==> src/rtl/alu_dispatch_pkg.sv <==
// Shared definitions for the ALU dispatch path.
// Holds the ALU control encodings, the RV32 opcode/funct fields recognised
// by the decoder, the decoded-command struct shared with the ALU, and the
// dispatch buffer state encodings.
package alu_dispatch_pkg;

  // ALU control encodings
  localparam logic [2:0] ALU_AND = 3'd0;
  localparam logic [2:0] ALU_XOR = 3'd1;
  localparam logic [2:0] ALU_SLL = 3'd2;
  localparam logic [2:0] ALU_ADD = 3'd3;
  localparam logic [2:0] ALU_SUB = 3'd4;
  localparam logic [2:0] ALU_MUL = 3'd5;
  localparam logic [2:0] ALU_SRA = 3'd6;

  // Opcodes
  localparam logic [6:0] OPC_OP     = 7'b0110011;
  localparam logic [6:0] OPC_OP_IMM = 7'b0010011;
  localparam logic [6:0] OPC_LOAD   = 7'b0000011;
  localparam logic [6:0] OPC_STORE  = 7'b0100011;
  localparam logic [6:0] OPC_BRANCH = 7'b1100011;

  // funct7 values
  localparam logic [6:0] F7_BASE = 7'b0000000;
  localparam logic [6:0] F7_ALT  = 7'b0100000;
  localparam logic [6:0] F7_MUL  = 7'b0000001;

  // funct3 values
  localparam logic [2:0] F3_ADD = 3'b000;
  localparam logic [2:0] F3_SLL = 3'b001;
  localparam logic [2:0] F3_LSW = 3'b010;
  localparam logic [2:0] F3_XOR = 3'b100;
  localparam logic [2:0] F3_SR  = 3'b101;
  localparam logic [2:0] F3_AND = 3'b111;
  localparam logic [2:0] F3_BEQ = 3'b000;

  // Decoded command, MSB first: ctl, op1, op2, rd, flags
  typedef struct packed {
    logic [2:0]  ctl;
    logic [31:0] op1;
    logic [31:0] op2;
    logic [4:0]  rd;
    logic        reg_write;
    logic        mem_read;
    logic        mem_write;
    logic        branch;
    logic        illegal;
  } alu_cmd_t;

  // Dispatch buffer occupancy states
  localparam logic [1:0] ST_EMPTY = 2'd0;
  localparam logic [1:0] ST_ONE   = 2'd1;
  localparam logic [1:0] ST_FULL  = 2'd2;

  function automatic logic [31:0] sext12(input logic [11:0] imm);
    return {{20{imm[11]}}, imm};
  endfunction

endpackage

==> src/rtl/alu_dispatch_decode.sv <==
// Purely combinational RV32 decoder: instruction word + register operands
// to an ALU command.
// Ports: inst (instruction word), rs1_data/rs2_data (register read data),
//        cmd (decoded command).
module alu_decode
  import alu_dispatch_pkg::*;
(
  input  logic [31:0] inst,
  input  logic [31:0] rs1_data,
  input  logic [31:0] rs2_data,
  output alu_cmd_t    cmd
);

  logic [6:0] opcode;
  logic [2:0] funct3;
  logic [6:0] funct7;
  // Register index field is resolved by the register file upstream.
  logic       unused_rs1_idx;

  assign opcode         = inst[6:0];
  assign funct3         = inst[14:12];
  assign funct7         = inst[31:25];
  assign unused_rs1_idx = ^inst[19:15];

  always_comb begin
    cmd     = '0;
    cmd.ctl = ALU_ADD;
    cmd.rd  = inst[11:7];
    case (opcode)
      OPC_OP: begin
        cmd.op1       = rs1_data;
        cmd.op2       = rs2_data;
        cmd.reg_write = 1'b1;
        case ({funct7, funct3})
          {F7_BASE, F3_AND}: cmd.ctl = ALU_AND;
          {F7_BASE, F3_XOR}: cmd.ctl = ALU_XOR;
          {F7_BASE, F3_SLL}: cmd.ctl = ALU_SLL;
          {F7_BASE, F3_ADD}: cmd.ctl = ALU_ADD;
          {F7_ALT,  F3_ADD}: cmd.ctl = ALU_SUB;
          {F7_MUL,  F3_ADD}: cmd.ctl = ALU_MUL;
          default:           cmd.illegal = 1'b1;
        endcase
      end
      OPC_OP_IMM: begin
        cmd.op1       = rs1_data;
        cmd.reg_write = 1'b1;
        if (funct3 == F3_ADD) begin
          cmd.op2 = sext12(inst[31:20]);
        end else if (funct3 == F3_SR && funct7 == F7_ALT) begin
          cmd.ctl = ALU_SRA;
          cmd.op2 = {27'd0, inst[24:20]};
        end else begin
          cmd.illegal = 1'b1;
        end
      end
      OPC_LOAD: begin
        cmd.op1       = rs1_data;
        cmd.op2       = sext12(inst[31:20]);
        cmd.reg_write = 1'b1;
        cmd.mem_read  = 1'b1;
        cmd.illegal   = (funct3 != F3_LSW);
      end
      OPC_STORE: begin
        cmd.op1       = rs1_data;
        cmd.op2       = sext12({inst[31:25], inst[11:7]});
        cmd.mem_write = 1'b1;
        cmd.illegal   = (funct3 != F3_LSW);
      end
      OPC_BRANCH: begin
        cmd.ctl     = ALU_SUB;
        cmd.op1     = rs1_data;
        cmd.op2     = rs2_data;
        cmd.branch  = 1'b1;
        cmd.illegal = (funct3 != F3_BEQ);
      end
      default: cmd.illegal = 1'b1;
    endcase
    // Unsupported encodings still travel downstream, but as an inert add.
    if (cmd.illegal) begin
      cmd         = '0;
      cmd.ctl     = ALU_ADD;
      cmd.rd      = inst[11:7];
      cmd.illegal = 1'b1;
    end
  end

endmodule

==> src/rtl/alu_dispatch.sv <==
// Decode-and-dispatch stage: decodes an RV32 instruction and holds the
// resulting ALU command in a 2-entry skid buffer (main + skid) in front of
// the EX stage.
// Handshake: a transfer happens on a rising edge where valid and ready are
// both high; in_ready_o and out_valid_o come straight from flops, so neither
// depends combinationally on the other side's valid/ready.
// Ports: clk_i/rst_i (async active-high reset), in_valid_i/in_ready_o/inst_i/
//        rs1_data_i/rs2_data_i (upstream), flush_i (drop buffered entries),
//        out_valid_o/out_ready_i and command outputs (downstream),
//        state_o (buffer state for debug).
module alu_dispatch
  import alu_dispatch_pkg::*;
(
  input  logic        clk_i,
  input  logic        rst_i,
  input  logic        in_valid_i,
  output logic        in_ready_o,
  input  logic [31:0] inst_i,
  input  logic [31:0] rs1_data_i,
  input  logic [31:0] rs2_data_i,
  input  logic        flush_i,
  output logic        out_valid_o,
  input  logic        out_ready_i,
  output logic [2:0]  ctl_o,
  output logic [31:0] op1_o,
  output logic [31:0] op2_o,
  output logic [4:0]  rd_o,
  output logic        reg_write_o,
  output logic        mem_read_o,
  output logic        mem_write_o,
  output logic        branch_o,
  output logic        illegal_o,
  output logic [1:0]  state_o
);

  alu_cmd_t   dec_cmd;
  alu_cmd_t   main_q;
  alu_cmd_t   skid_q;
  logic [1:0] state_q;
  logic [1:0] state_d;
  logic       in_ready_q;
  logic       out_valid_q;
  logic       accept;
  logic       drain;

  alu_decode u_decode (
    .inst     (inst_i),
    .rs1_data (rs1_data_i),
    .rs2_data (rs2_data_i),
    .cmd      (dec_cmd)
  );

  assign accept = in_valid_i & in_ready_q;
  assign drain  = out_valid_q & out_ready_i;

  always_comb begin
    state_d = state_q;
    case (state_q)
      ST_EMPTY: if (accept) state_d = ST_ONE;
      ST_ONE: begin
        if (accept && !drain)      state_d = ST_FULL;
        else if (drain && !accept) state_d = ST_EMPTY;
      end
      ST_FULL:  if (drain) state_d = ST_ONE;
      default:  state_d = ST_EMPTY;
    endcase
    if (flush_i) state_d = ST_EMPTY;
  end

  always_ff @(posedge clk_i or posedge rst_i) begin
    if (rst_i) begin
      state_q     <= ST_EMPTY;
      in_ready_q  <= 1'b1;
      out_valid_q <= 1'b0;
      main_q      <= '0;
      skid_q      <= '0;
    end else begin
      state_q     <= state_d;
      // Ready/valid are registered copies of the next occupancy.
      in_ready_q  <= (state_d != ST_FULL);
      out_valid_q <= (state_d != ST_EMPTY);
      if (!flush_i) begin
        case (state_q)
          ST_EMPTY: if (accept) main_q <= dec_cmd;
          ST_ONE: begin
            if (accept && drain) main_q <= dec_cmd;
            else if (accept)     skid_q <= dec_cmd;
          end
          ST_FULL:  if (drain) main_q <= skid_q;
          default: ;
        endcase
      end
    end
  end

  assign in_ready_o  = in_ready_q;
  assign out_valid_o = out_valid_q;
  assign ctl_o       = main_q.ctl;
  assign op1_o       = main_q.op1;
  assign op2_o       = main_q.op2;
  assign rd_o        = main_q.rd;
  assign reg_write_o = main_q.reg_write;
  assign mem_read_o  = main_q.mem_read;
  assign mem_write_o = main_q.mem_write;
  assign branch_o    = main_q.branch;
  assign illegal_o   = main_q.illegal;
  assign state_o     = state_q;

endmodule
==> config.mk <==
export PLATFORM = asap7
export DESIGN_NAME = alu_dispatch
export DESIGN_NICKNAME = d
export VERILOG_FILES = /design/src/rtl/alu_dispatch_pkg.sv /design/src/rtl/alu_dispatch_decode.sv /design/src/rtl/alu_dispatch.sv
export SDC_FILE = /design/constraint.sdc
export NUM_CORES = 1
export LEC_CHECK = 0
export BUFFER_PORTS_ARGS = -buffer_cell BUFx2_ASAP7_75t_R
export CAP_MARGIN = 30
export CORE_UTILIZATION = 52
export CORNER = BC
export DETAILED_ROUTE_END_ITERATION = 12
export HOLD_SLACK_MARGIN = 6.0
export PLACE_DENSITY = 0.76
export SLEW_MARGIN = 40
export SYNTH_ARGS = -nofsm -noshare
export SYNTH_HDL_FRONTEND = slang
export SYNTH_SLANG_ARGS = --single-unit
==> constraint.sdc <==
# times in ps, capacitances in fF
create_clock -name clk_i -period 420 [get_ports clk_i]
set_clock_uncertainty 10 [all_clocks]
set_input_delay 21 -clock clk_i [delete_from_list [all_inputs] [get_ports clk_i]]
set_output_delay 21 -clock clk_i [all_outputs]
set_load 1 [all_outputs]
==> summary.md, run 1 <==
| Metric | Value |
|---|---|
| # Post-CTS Setup Buffers | 0 |
| Hold Path Stages | 6 |
| Antenna diodes | 0 |
| Delay of the slowest cell on the worst path | 76 ps |
| Post-route antenna net violation count | 0 |
| Post-Synthesis Cells | 965 |
| CP max stage cell | DFFASRHQNx1 |
| Root Driver | BUFx4 |
| Most common cell after layout, fill and taps aside | BUFx2 |
| Largest net degree at the start of global routing | 80 |
| Flop-to-flop setup slack | 88 ps |
| WP data required | 458 ps |
| Die X | 17.9 microns |
| Clk slew on worst S/H paths | 12 ps |
| RSZ-0062 raised after global routing | false |
| Maximum net fanout on the critical path | 40 |
| Vias in the first global route | 11.0k |
| TritonCTS clock tree | built |
| M3 Track Usage GR | 0.274 |
| Wire per inst | 2.03 microns |
| Die Y | 17.9 microns |
| Clock tree buffer depth | 2 |
| Worst setup SP type | flip-flop |
| Routed WL | 3.43 mm |
| Reg2reg path depth | 9 |
| CTS Hold Buffers Added | 276 |
| Critical path arrival | 369 ps |
| Synth Flop Type | DFFASRHQNx1 |
| Most frequent cells in the layout | BUFx2 (487), INVx1 (170), DFFASRHQNx1 (158), TIEHIx1 (158), AO21x1 (98) |
| Tot GR Track Use | 0.128 |
| CTS Sinks | 158 |
| Seq/Total Area, Yosys | 0.457 |
| GRT M2 Usage | 0.288 |
| Final instance area | 177 sq um |
| GRT overflow | 0 |
| Share of the synthesized area in the top cell type | 0.457 |
| Share of cells above drive strength 1 | 0.418 |
| Crit-path cells | AO21x1 -> AOI22x1 -> BUFx3 -> NOR2x2 -> BUFx3 -> AND3x1 -> BUFx2 -> AO21x1 -> BUFx2 |
| Pleak | 93.3 nW |
| Hold wc startpoint | inst_i[20] |
| Num ports | 182 |
| Count of port buffers added during placement | 176 |
| Clock latency on the worst-skew pair | 63 ps |
| Final net count | 1658 |
| Slew headroom | 0.421 |
| Period utilisation layout | 0.790 |
| Max-slew violation count | 0 |
| Area grow syn2layout | 35.2% |
| Hold Slack | 5.96 ps |
| Total number of vias | 11.9k |
| Drt pass-1 iters | 4 |
| Starting Density | 0.529 |
| Num rows | 58 |
| GRT M4 Usage | 0.0264 |
| Worst r2r src | state_o[0]$_DFF_PP0_ |
| YS warnings | 1 |
| Die area | 319 sq um |
| Pwr dens | 7980 nW/um^2 |
| Worst setup path class | flip-flop to flip-flop |
| PostCTS Resize Cnt | 0 |
| CTS Buf Count | 17 |
| 1st-iter DRT viols | 284 |
| Post-DP Area | 149 sq um |
| VDD IR-drop max | 4.31 mV |
| Global-route wire length before repair | 5.38 mm |
| Fraction of registers with async set or reset after synthesis | 1.00 |
| Highest Clock Rate | 3010 MHz |
| Capture point of the worst reg-to-reg path | op1_o[15]$_DFFE_PP0P_ |
| Synth top area cells | DFFASRHQNx1 (46%), AO21x1 (6.5%), OR4x1 (6.4%) |
| Hold Path End | op2_o[0]$_DFFE_PP0P_ |
| Endpoints failing hold | 0 |
| Final setup violation count | 0 |
| Yosys cell types | 36 |
| Post-synth top area cell | DFFASRHQNx1 |
| #FFs+latches synth | 158 |
| Min-delay worst type | primary input to flip-flop |
| HPWL after detailed placement | 1.98 mm |
| MaxCap Viol Count | 0 |
| Status | finished, final reports clean |
| Worst setup EP type | flip-flop |
| Drc violations | 0 |
| RePlAce Congestion | 0.560 |
| Finished Core Util | 0.715 |
| Most Crowded Layer GR | M2 |
| Avg Vias per Cell | 7.04 |
| Worst Tran Pin Value | 185 ps |
| H-tree depth | 4 |
| Sum Neg Setup Slack | 0 ps |
| Final Critical Period | 332 ps |
| CORE AREA | 248 sq um |
| Syn Area/Cell | 0.136 sq um |
| Syn Std Cell Area | 131 sq um |
-- cell type report --
type	count	area, sq um
repair buffers	505	37.5
fillers	1211	70.7
multi-input cells	546	57.2
tie cells	158	6.91
clock buffers	18	3.44
inverters	171	7.51
flip-flops and latches	158	59.9
well taps	116	3.38
clock inverters	12	1.30
-- synthesized netlist by cell type (19+ instances only) --
master	count
AND2x2	34
AND3x1	23
INVx1	171
OAI21x1	51
AOI22x1	28
BUFx2	83
OA21x2	40
AND4x1	59
OR3x1	19
OR4x1	82
NAND2x1	24
DFFASRHQNx1	158
AO21x2	22
AO21x1	98
-- state kept, by name, summed over array words and instances (netlist names) --
signal	count
mem_read_o	1
op1_o	32
ctl_o	3
in_ready_o	1
out_valid_o	1
state_o	2
illegal_o	1
op2_o	32
reg_write_o	1
mem_write_o	1
rd_o	5
branch_o	1
skid_q	77
-- metrics by stage --
step / power, W / cells / worst slack [ps]
6_report: 0.00141 / 1684 / 88.2
5_1_grt: 0.00145 / 1684 / 81.7
4_1_cts: 0.00140 / 1649 / 95.9
3_5_place_dp: 0.000876 / 1343 / 97.4
3_3_place_gp: 0.000872 / 1343 / 97.1
2_1_floorplan: 0.000776 / 1122 / 169
-- worst max path at each step --
| stage | startpoint | endpoint | slack [ps] | cells after the start |
|---|---|---|---|---|
| 6_report | state_o[0]$_DFF_PP0_ | op1_o[15]$_DFFE_PP0P_ | 88 | 9 |
| 5_1_grt | state_o[0]$_DFF_PP0_ | rd_o[0]$_DFFE_PP0P_ | 82 | 7 |
| 4_1_cts | state_o[0]$_DFF_PP0_ | rd_o[3]$_DFFE_PP0P_ | 96 | 7 |
| 3_3_place_gp | state_o[0]$_DFF_PP0_ | rd_o[1]$_DFFE_PP0P_ | 97 | 7 |
| 2_1_floorplan | inst_i[31] | op2_o[12]$_DFFE_PP0P_ | 169 | 8 |
| 3_5_place_dp | state_o[0]$_DFF_PP0_ | rd_o[3]$_DFFE_PP0P_ | 97 | 7 |
-- worst max-delay path: cells and delay by family, from the launching register on --
kind | cells | cell delay (ps)
AO/OA/AOI/OAI | 3 | 64
buffers and inverters | 4 | 115
flip-flops | 1 | 76
AND/OR/NAND/NOR | 2 | 39
-- power by group --
| group | total, W | switching, W | internal, W |
|---|---|---|---|
| registers | 0.000544 | 0.0000562 | 0.000488 |
| clock network | 0.000482 | 0.000236 | 0.000246 |
| logic | 0.000387 | 0.000196 | 0.000191 |
| total | 0.00141 | 0.000488 | 0.000925 |
-- metal layers --
metal,routed length (microns),up-vias
M1,-,4381
M2,1090,6261
M3,1760,1072
M4,445,145
M5,124,0
M6,0,0
M7,0,-
-- logic make-up (layout without fill, tap and decap cells) --
logic type / after synthesis / in the layout / share of synthesized area
buf+inv: 260 / 706 / 0.108
flops: 158 / 158 / 0.457
xor+xnor: 4 / 4 / 0.00490
simple gates: 260 / 260 / 0.193
other cells: 1 / 158 / 0.000334
compound gates: 282 / 282 / 0.237
No activity file was read; power rests on OpenSTA's default activity.
==> run 2: changes to the inputs <==
--- a/config.mk
+++ b/config.mk
@@ -7,11 +7,11 @@
 export LEC_CHECK = 0
 export BUFFER_PORTS_ARGS = -buffer_cell BUFx2_ASAP7_75t_R
 export CAP_MARGIN = 30
-export CORE_UTILIZATION = 52
+export CORE_UTILIZATION = 57
 export CORNER = BC
 export DETAILED_ROUTE_END_ITERATION = 12
 export HOLD_SLACK_MARGIN = 6.0
-export PLACE_DENSITY = 0.76
+export PLACE_DENSITY = 0.79
 export SLEW_MARGIN = 40
 export SYNTH_ARGS = -nofsm -noshare
 export SYNTH_HDL_FRONTEND = slang
==> constraint.sdc (replaced) <==
# times in ps, capacitances in fF
create_clock -name clk_i -period 320 [get_ports clk_i]
set_clock_uncertainty 10 [all_clocks]
set_input_delay 16 -clock clk_i [delete_from_list [all_inputs] [get_ports clk_i]]
set_output_delay 16 -clock clk_i [all_outputs]
set_load 1 [all_outputs]
==> run 2 against run 1 <==
Effect of this change:
- count of clock-buffer cells in the layout increased by 2
- critical endpoint is now mem_read_o$_DFFE_PP0P_
- critical path depth fell by 1
- global-route usage increased by 1.7 points
- largest cell class unchanged
- routed wire length rose by 9.3%
- clock power grew 52%
==> summary.md, run 2 (synthesized netlist as in run 1, its figures left out) <==
| Metric | Value |
|---|---|
| Status | finished, final reports clean (unchanged) |
| Dpl cells | 1346 (was 1343) |
| Max-slew violation count | 0 (unchanged) |
| Worst setup SP type | flip-flop (unchanged) |
| Area grow syn2layout | 41.4% (was 35.2%) |
| H-tree depth | 4 (unchanged) |
| Wire per inst | 2.13 microns (was 2.03 microns) |
| Number of flip-flops in the largest register | 77 (unchanged) |
| Pwr dens | 10700 nW/um^2 (was 7980 nW/um^2) |
| Register area | 59.9 sq um (unchanged) |
| Die area | 294 sq um (was 319 sq um) |
| Fillers | 929 (was 1211) |
| TritonCTS clock tree | built (unchanged) |
| Num rows | 55 (was 58) |
| Largest net degree at the start of global routing | 76 (was 80) |
| WP data required | 358 ps (was 458 ps) |
| CTS Buf Count | 17 (unchanged) |
| HPWL after detailed placement | 1.97 mm (was 1.98 mm) |
| Min-delay worst type | primary input to flip-flop (unchanged) |
| WP buf/inv | 3 (was 4) |
| Slew headroom | 0.601 (was 0.421) |
| Die Y | 17.2 microns (was 17.9 microns) |
| Die X | 17.2 microns (was 17.9 microns) |
| Total net switching power | 0.000693 W (was 0.000488 W) |
| Highest Clock Rate | 3590 MHz (was 3010 MHz) |
| 1st-iter DRT viols | 372 (was 284) |
| Sum Neg Setup Slack | 0 ps (unchanged) |
| Top reg by flops | skid_q (unchanged) |
| Final net count | 1736 (was 1658) |
| Multi-input logic area | 57.2 sq um (unchanged) |
| Period utilisation layout | 0.871 (was 0.790) |
| Clock power share | 0.370 (was 0.341) |
| Worst Tran Pin Value | 128 ps (was 185 ps) |
| Count of port buffers added during placement | 176 (unchanged) |
| Global-route wire length before repair | 5.66 mm (was 5.38 mm) |
| MaxCap Viol Count | 0 (unchanged) |
| Drt pass-1 iters | 6 (was 4) |
| Final setup slack of the worst path | 41.2 ps (was 88.2 ps) |
| Clk slew on worst S/H paths | 13 ps (was 12 ps) |
| Share of cells above drive strength 1 | 0.447 (was 0.418) |
| Vias in the first global route | 11.4k (was 11.0k) |
| RSZ-0062 raised after global routing | false (unchanged) |
| Tot GR Track Use | 0.145 (was 0.128) |
| Place WS | 43.7 ps (was 97.4 ps) |
| CORE AREA | 225 sq um (was 248 sq um) |
| Routed WL | 3.75 mm (was 3.43 mm) |
| Num ports | 182 (unchanged) |
| Final Critical Period | 279 ps (was 332 ps) |
| CP top delay family | simple AND/OR/NAND/NOR gates (was buffers and inverters) |
| Most common cell after layout, fill and taps aside | BUFx2 (unchanged) |
| Avg Vias per Cell | 7.15 (was 7.04) |
| Int Pwr | 0.00129 W (was 0.000925 W) |
| PostCTS Resize Cnt | 0 (unchanged) |
| Drc violations | 0 (unchanged) |
| Total number of vias | 12.6k (was 11.9k) |
| Worst setup EP type | flip-flop (unchanged) |
| # Post-CTS Setup Buffers | 0 (unchanged) |
| Final setup violation count | 0 (unchanged) |
| Crit-path cells | INVx1 -> AO21x1 -> AOI22x1 -> OR2x2 -> OR5x1 -> BUFx2 -> OAI21x1 -> BUFx2 (was AO21x1 -> AOI22x1 -> BUFx3 -> NOR2x2 -> BUFx3 -> AND3x1 -> BUFx2 -> AO21x1 -> BUFx2) |
| GRT overflow | 0 (unchanged) |
| Comb pwr share | 0.271 (was 0.274) |
| CP max stage cell | OR2x2 (was DFFASRHQNx1) |
| Endpoints failing hold | 0 (unchanged) |
| Most frequent cells in the layout | BUFx2 (554), INVx1 (170), DFFASRHQNx1 (158), TIEHIx1 (158), AO21x1 (98) (was BUFx2 (487), INVx1 (170), DFFASRHQNx1 (158), TIEHIx1 (158), AO21x1 (98)) |
| Hold Slack | 8.17 ps (was 5.96 ps) |
| Non-Filler Instances | 1758 (was 1684) |
| Maximum net fanout on the critical path | 25 (was 40) |
| Cell with the most instances on the worst path | BUFx2 |
| Post-route antenna net violation count | 0 (unchanged) |
| Pleak | 99.5 nW (was 93.3 nW) |
| Sequential share of power | 0.360 (was 0.385) |
| Sw Ratio | 0.349 (was 0.345) |
| Antenna diodes | 0 (unchanged) |
| Critical path arrival | 317 ps (was 369 ps) |
| VDD IR-drop max | 4.63 mV (was 4.31 mV) |
| CTS Sinks | 158 (unchanged) |
| Worst setup path class | flip-flop to flip-flop (unchanged) |
| Delay of the slowest cell on the worst path | 49 ps (was 76 ps) |
| Overall power | 0.00198 W (was 0.00141 W) |
| Clock latency on the worst-skew pair | 65 ps (was 63 ps) |
| Starting Density | 0.583 (was 0.529) |
| RePlAce Congestion | 0.546 (was 0.560) |
| Root Driver | BUFx4 (unchanged) |
| Clock tree buffer depth | 2 (unchanged) |
-- run 2: routing by layer --
layer | global-route usage | vias to the layer above | wire length (microns) | share of wire
M5 | 0.0317 | 2 | 105 | 0.028
M2 | 0.322 | 6641 | 1120 | 0.30
M7 | 0 | - | 0 | 0
M4 | 0.0369 | 143 | 491 | 0.13
M6 | 0 | 0 | 0 | 0
M1 | - | 4539 | - | -
M3 | 0.314 | 1243 | 2030 | 0.54
-- run 2: path summary, 6_finish.rpt --
kind / from / to / slack, ps / cells past startpoint
max: out_valid_o$_DFF_PP0_ / mem_read_o$_DFFE_PP0P_ / 41 / 8
min: in_valid_i / state_o[0]$_DFF_PP0_ / 8 / 7
max reg2reg: out_valid_o$_DFF_PP0_ / mem_read_o$_DFFE_PP0P_ / 41 / 8
min reg2reg: skid_q[10]$_DFFE_PP0P_ / skid_q[10]$_DFFE_PP0P_ / 28 / 1
max in group asynchronous: rst_i / op2_o[1]$_DFFE_PP0P_ / 196 / 10
min in group asynchronous: rst_i / in_ready_o$_DFF_PP1_ / 9 / 7
-- run 2: tightest hold or removal path, stage by stage --
cell and delay, ps:
BUFx2 12, AND2x2 15, NAND2x1 7, AO21x1 12
AO21x1 13, BUFx2 14, INVx1 5
-- run 2: final cells by class --
type,count,area share
sequential,158,0.323
multi-input combinational,546,0.309
timing repair buffer,583,0.237
inverter,171,0.0405
tie,158,0.0373
clock buffer,20,0.0217
tap,110,0.0173
clock inverter,12,0.0142
-- run 2: timing repair --
item                                   4_1_cts  5_1_grt
hold buffers                               277      101
setup endpoints to repair                    0        0
endpoints found under the hold margin      203       53
-- run 2: power groups by stage --
stage / registers [W] / clock network, W / logic, W
after global placement: 0.000722 / 0 / 0.000425
after global routing: 0.000717 / 0.000751 / 0.000558
after CTS: 0.000711 / 0.000726 / 0.000496
after detailed placement: 0.000724 / 0 / 0.000428
final: 0.000714 / 0.000733 / 0.000537
after floorplan: 0.000715 / 0 / 0.000304
-- run 2: metrics by stage --
stage,utilization,cell area [sq um]
2_1_floorplan,-,138
3_3_place_gp,0.670,150
3_5_place_dp,0.670,150
4_1_cts,0.789,177
5_1_grt,0.825,185
6_report,0.825,185
==> run 3: changes to the inputs <==
--- a/config.mk
+++ b/config.mk
@@ -5,7 +5,7 @@
 export SDC_FILE = /design/constraint.sdc
 export NUM_CORES = 1
 export LEC_CHECK = 0
-export BUFFER_PORTS_ARGS = -buffer_cell BUFx2_ASAP7_75t_R
+export BUFFER_PORTS_ARGS = -buffer_cell BUFx4_ASAP7_75t_R
 export CAP_MARGIN = 30
 export CORE_UTILIZATION = 57
 export CORNER = BC
==> run 3 against run 2 <==
Effect of this change:
- sequential share of layout area grew 0.18 points
- register-to-register slack gained 3 ps
- count of clock-buffer cells in the layout grew 2
- power shrank 1.2%
- non-clock buffer count shrank 57
- fmax grew 0.95%
- final cell count shrank 3.2%
- global-route usage shrank 0.52 points
- core utilization shrank 0.45 points
- critical path type unchanged
- largest cell class unchanged
- largest power group is now registers
==> summary.md, run 3 (synthesized netlist as in run 1, its figures left out) <==
| Metric | Value |
|---|---|
| PostCTS Resize Cnt | 0 (unchanged) |
| Worst setup path class | flip-flop to flip-flop (unchanged) |
| Status | finished, final reports clean (unchanged) |
| Avg Vias per Cell | 7.11 (was 7.15) |
| Hold wc startpoint | inst_i[22] (was in_valid_i) |
| CTS Sinks | 158 (unchanged) |
| Die Y | 17.2 microns (unchanged) |
| Final instance area | 184 sq um (was 185 sq um) |
| Number of flip-flops in the largest register | 77 (unchanged) |
| Finished Core Util | 0.820 (was 0.825) |
| TritonCTS clock tree | built (unchanged) |
| Tot GR Track Use | 0.140 (was 0.145) |
| Final Critical Period | 276 ps (was 279 ps) |
| Highest Signal Layer | M5 |
| Worst r2r src | out_valid_o$_DFF_PP0_ (unchanged) |
| Root Driver | BUFx4 (unchanged) |
| Critical path arrival | 314 ps (was 317 ps) |
| M2 WL | 1.09 mm (was 1.12 mm) |
| RePlAce Congestion | 0.548 (was 0.546) |
| Wire per inst | 2.06 microns (was 2.13 microns) |
| Flop-to-flop setup slack | 44 ps (was 41 ps) |
| Delay of the slowest cell on the worst path | 39 ps (was 49 ps) |
| Crit-path cells | INVx1 -> AO21x1 -> AOI22x1 -> NOR2x2 -> BUFx6f -> AND3x1 -> BUFx2 -> AO21x1 -> BUFx2 (was INVx1 -> AO21x1 -> AOI22x1 -> OR2x2 -> OR5x1 -> BUFx2 -> OAI21x1 -> BUFx2) |
| Most frequent cells in the layout | BUFx2 (327), BUFx4 (177), INVx1 (170) (was BUFx2 (554), INVx1 (170), DFFASRHQNx1 (158), TIEHIx1 (158), AO21x1 (98)) |
| Maximum net fanout on the critical path | 28 (was 25) |
| Num rows | 55 (unchanged) |
| Count of port buffers added during placement | 176 (unchanged) |
| HPWL after detailed placement | 1.99 mm (was 1.97 mm) |
| Vias in the first global route | 11.2k (was 11.4k) |
| Worst setup SP type | flip-flop (unchanged) |
| Reg2reg path depth | 9 (was 8) |
| Post-DP Area | 156 sq um (was 150 sq um) |
| Clock latency on the worst-skew pair | 62 ps (was 65 ps) |
| Fillers | 971 (was 929) |
| Post-route antenna net violation count | 0 (unchanged) |
| 1st-iter DRT viols | 275 (was 372) |
| Most common cell after layout, fill and taps aside | BUFx2 (unchanged) |
| Capture point of the worst reg-to-reg path | op1_o[4]$_DFFE_PP0P_ (was mem_read_o$_DFFE_PP0P_) |
| Sum Neg Setup Slack | 0 ps (unchanged) |
| Die area | 294 sq um (unchanged) |
| CP max stage cell | DFFASRHQNx1 (was OR2x2) |
| Pleak | 102 nW (was 99.5 nW) |
| Die X | 17.2 microns (unchanged) |
| Pwr dens | 10600 nW/um^2 (was 10700 nW/um^2) |
| Area grow syn2layout | 40.6% (was 41.4%) |
| Worst setup EP type | flip-flop (unchanged) |
| Top reg by flops | skid_q (unchanged) |
| Total number of vias | 12.1k (was 12.6k) |
| # Post-CTS Setup Buffers | 0 (unchanged) |
| Routed WL | 3.50 mm (was 3.75 mm) |
| GRT overflow | 0 (unchanged) |
| Highest Clock Rate | 3620 MHz (was 3590 MHz) |
| Antenna diodes | 0 (unchanged) |
| Drc violations | 0 (unchanged) |
| Worst Tran Pin Value | 154 ps (was 128 ps) |
| Clock tree buffer depth | 2 (unchanged) |
| WP data required | 358 ps (about the same) |
| Starting Density | 0.583 (unchanged) |
| Max-slew violation count | 0 (unchanged) |
| CTS Buf Count | 17 (unchanged) |
| MaxCap Viol Count | 0 (unchanged) |
| RSZ-0062 raised after global routing | false (unchanged) |
| Final net count | 1679 (was 1736) |
| CTS Hold Buffers Added | 279 (was 277) |
| Min-delay worst type | primary input to flip-flop (unchanged) |
| Global-route wire length before repair | 5.50 mm (was 5.66 mm) |
| VDD IR-drop max | 4.96 mV (was 4.63 mV) |
| Period utilisation layout | 0.863 (was 0.871) |
| H-tree depth | 4 (unchanged) |
| Endpoints failing hold | 0 (unchanged) |
| Clk slew on worst S/H paths | 12 ps (was 13 ps) |
| Hold Path End | op2_o[2]$_DFFE_PP0P_ (was state_o[0]$_DFF_PP0_) |
| Drt pass-1 iters | 4 (was 6) |
| Slew headroom | 0.518 (was 0.601) |
| M4 routed WL | 460 microns (was 491 microns) |
| Final setup violation count | 0 (unchanged) |
| Largest net degree at the start of global routing | 76 (unchanged) |
| Hold Path Stages | 6 (was 7) |
| Num ports | 182 (unchanged) |
| Share of cells above drive strength 1 | 0.427 (was 0.447) |
| CORE AREA | 225 sq um (unchanged) |
| Routed wl M3 | 1.84 mm (was 2.03 mm) |
[run 3: cell types whose count changed in the layout (fill, tap and decap cells not counted), sizes merged]
cell / before / now
BUF: 603 / 548
CKINVDC: 6 / 0
INV: 177 / 181
[run 3: worst max-delay path: cells and delay by family, from the launching register on]
kind | cells | cell delay [ps]
buffers and inverters | 4 | 71
AOI/OAI and AO/OA | 3 | 71
and+or+nand+nor | 2 | 57
DFF | 1 | 39
[run 3: per-stage QoR]
step | hold WS [ps] | cells | power, W | setup WS, ps
after floorplan | 10.9 | 1122 | 0.00102 | 74.4
after detailed placement | 27.4 | 1345 | 0.00121 | 35.9
after global placement | 27.3 | 1345 | 0.00120 | 38.3
after CTS | -13.2 | 1656 | 0.00194 | 48.1
final | 7.91 | 1701 | 0.00196 | 43.9
after global routing | 6.11 | 1701 | 0.00201 | 37.5
[run 3: report_power, final]
group,internal (W),switching [W],total [W]
registers,0.000640,0.0000720,0.000712
clock network,0.000369,0.000311,0.000680
logic,0.000304,0.000263,0.000567
[run 3: layout make-up]
| class | instances | area, sq um | area share |
|---|---|---|---|
| sequential | 158 | 59.9 | 0.325 |
| multi-input combinational | 546 | 57.2 | 0.310 |
| timing repair buffer | 526 | 44.5 | 0.242 |
| inverter | 171 | 7.51 | 0.0408 |
| tie | 158 | 6.91 | 0.0375 |
| clock buffer | 22 | 4.05 | 0.0220 |
| tap | 110 | 3.21 | 0.0174 |
| clock inverter | 10 | 0.933 | 0.00507 |
[run 3: per-layer routing]
layer / vias up / GRT usage
M6: 0 / 0
M7: - / 0
M5: 0 / 0.0357
M3: 1102 / 0.295
M4: 127 / 0.0353
M1: 4425 / -
M2: 6435 / 0.316
[run 3: how the worst max path moves through the flow]
stage                                from                      to  slack (ps)  cells after the start
floorplan                      inst_i[31]   op2_o[12]$_DFFE_PP0P_          74                      8
CTS                 out_valid_o$_DFF_PP0_  mem_read_o$_DFFE_PP0P_          48                      8
detailed placement             inst_i[31]  skid_q[31]$_DFFE_PP0P_          36                      8
finish              out_valid_o$_DFF_PP0_    op1_o[4]$_DFFE_PP0P_          44                      9
global route        out_valid_o$_DFF_PP0_  mem_read_o$_DFFE_PP0P_          37                      8
global placement               inst_i[31]  skid_q[56]$_DFFE_PP0P_          38                      8
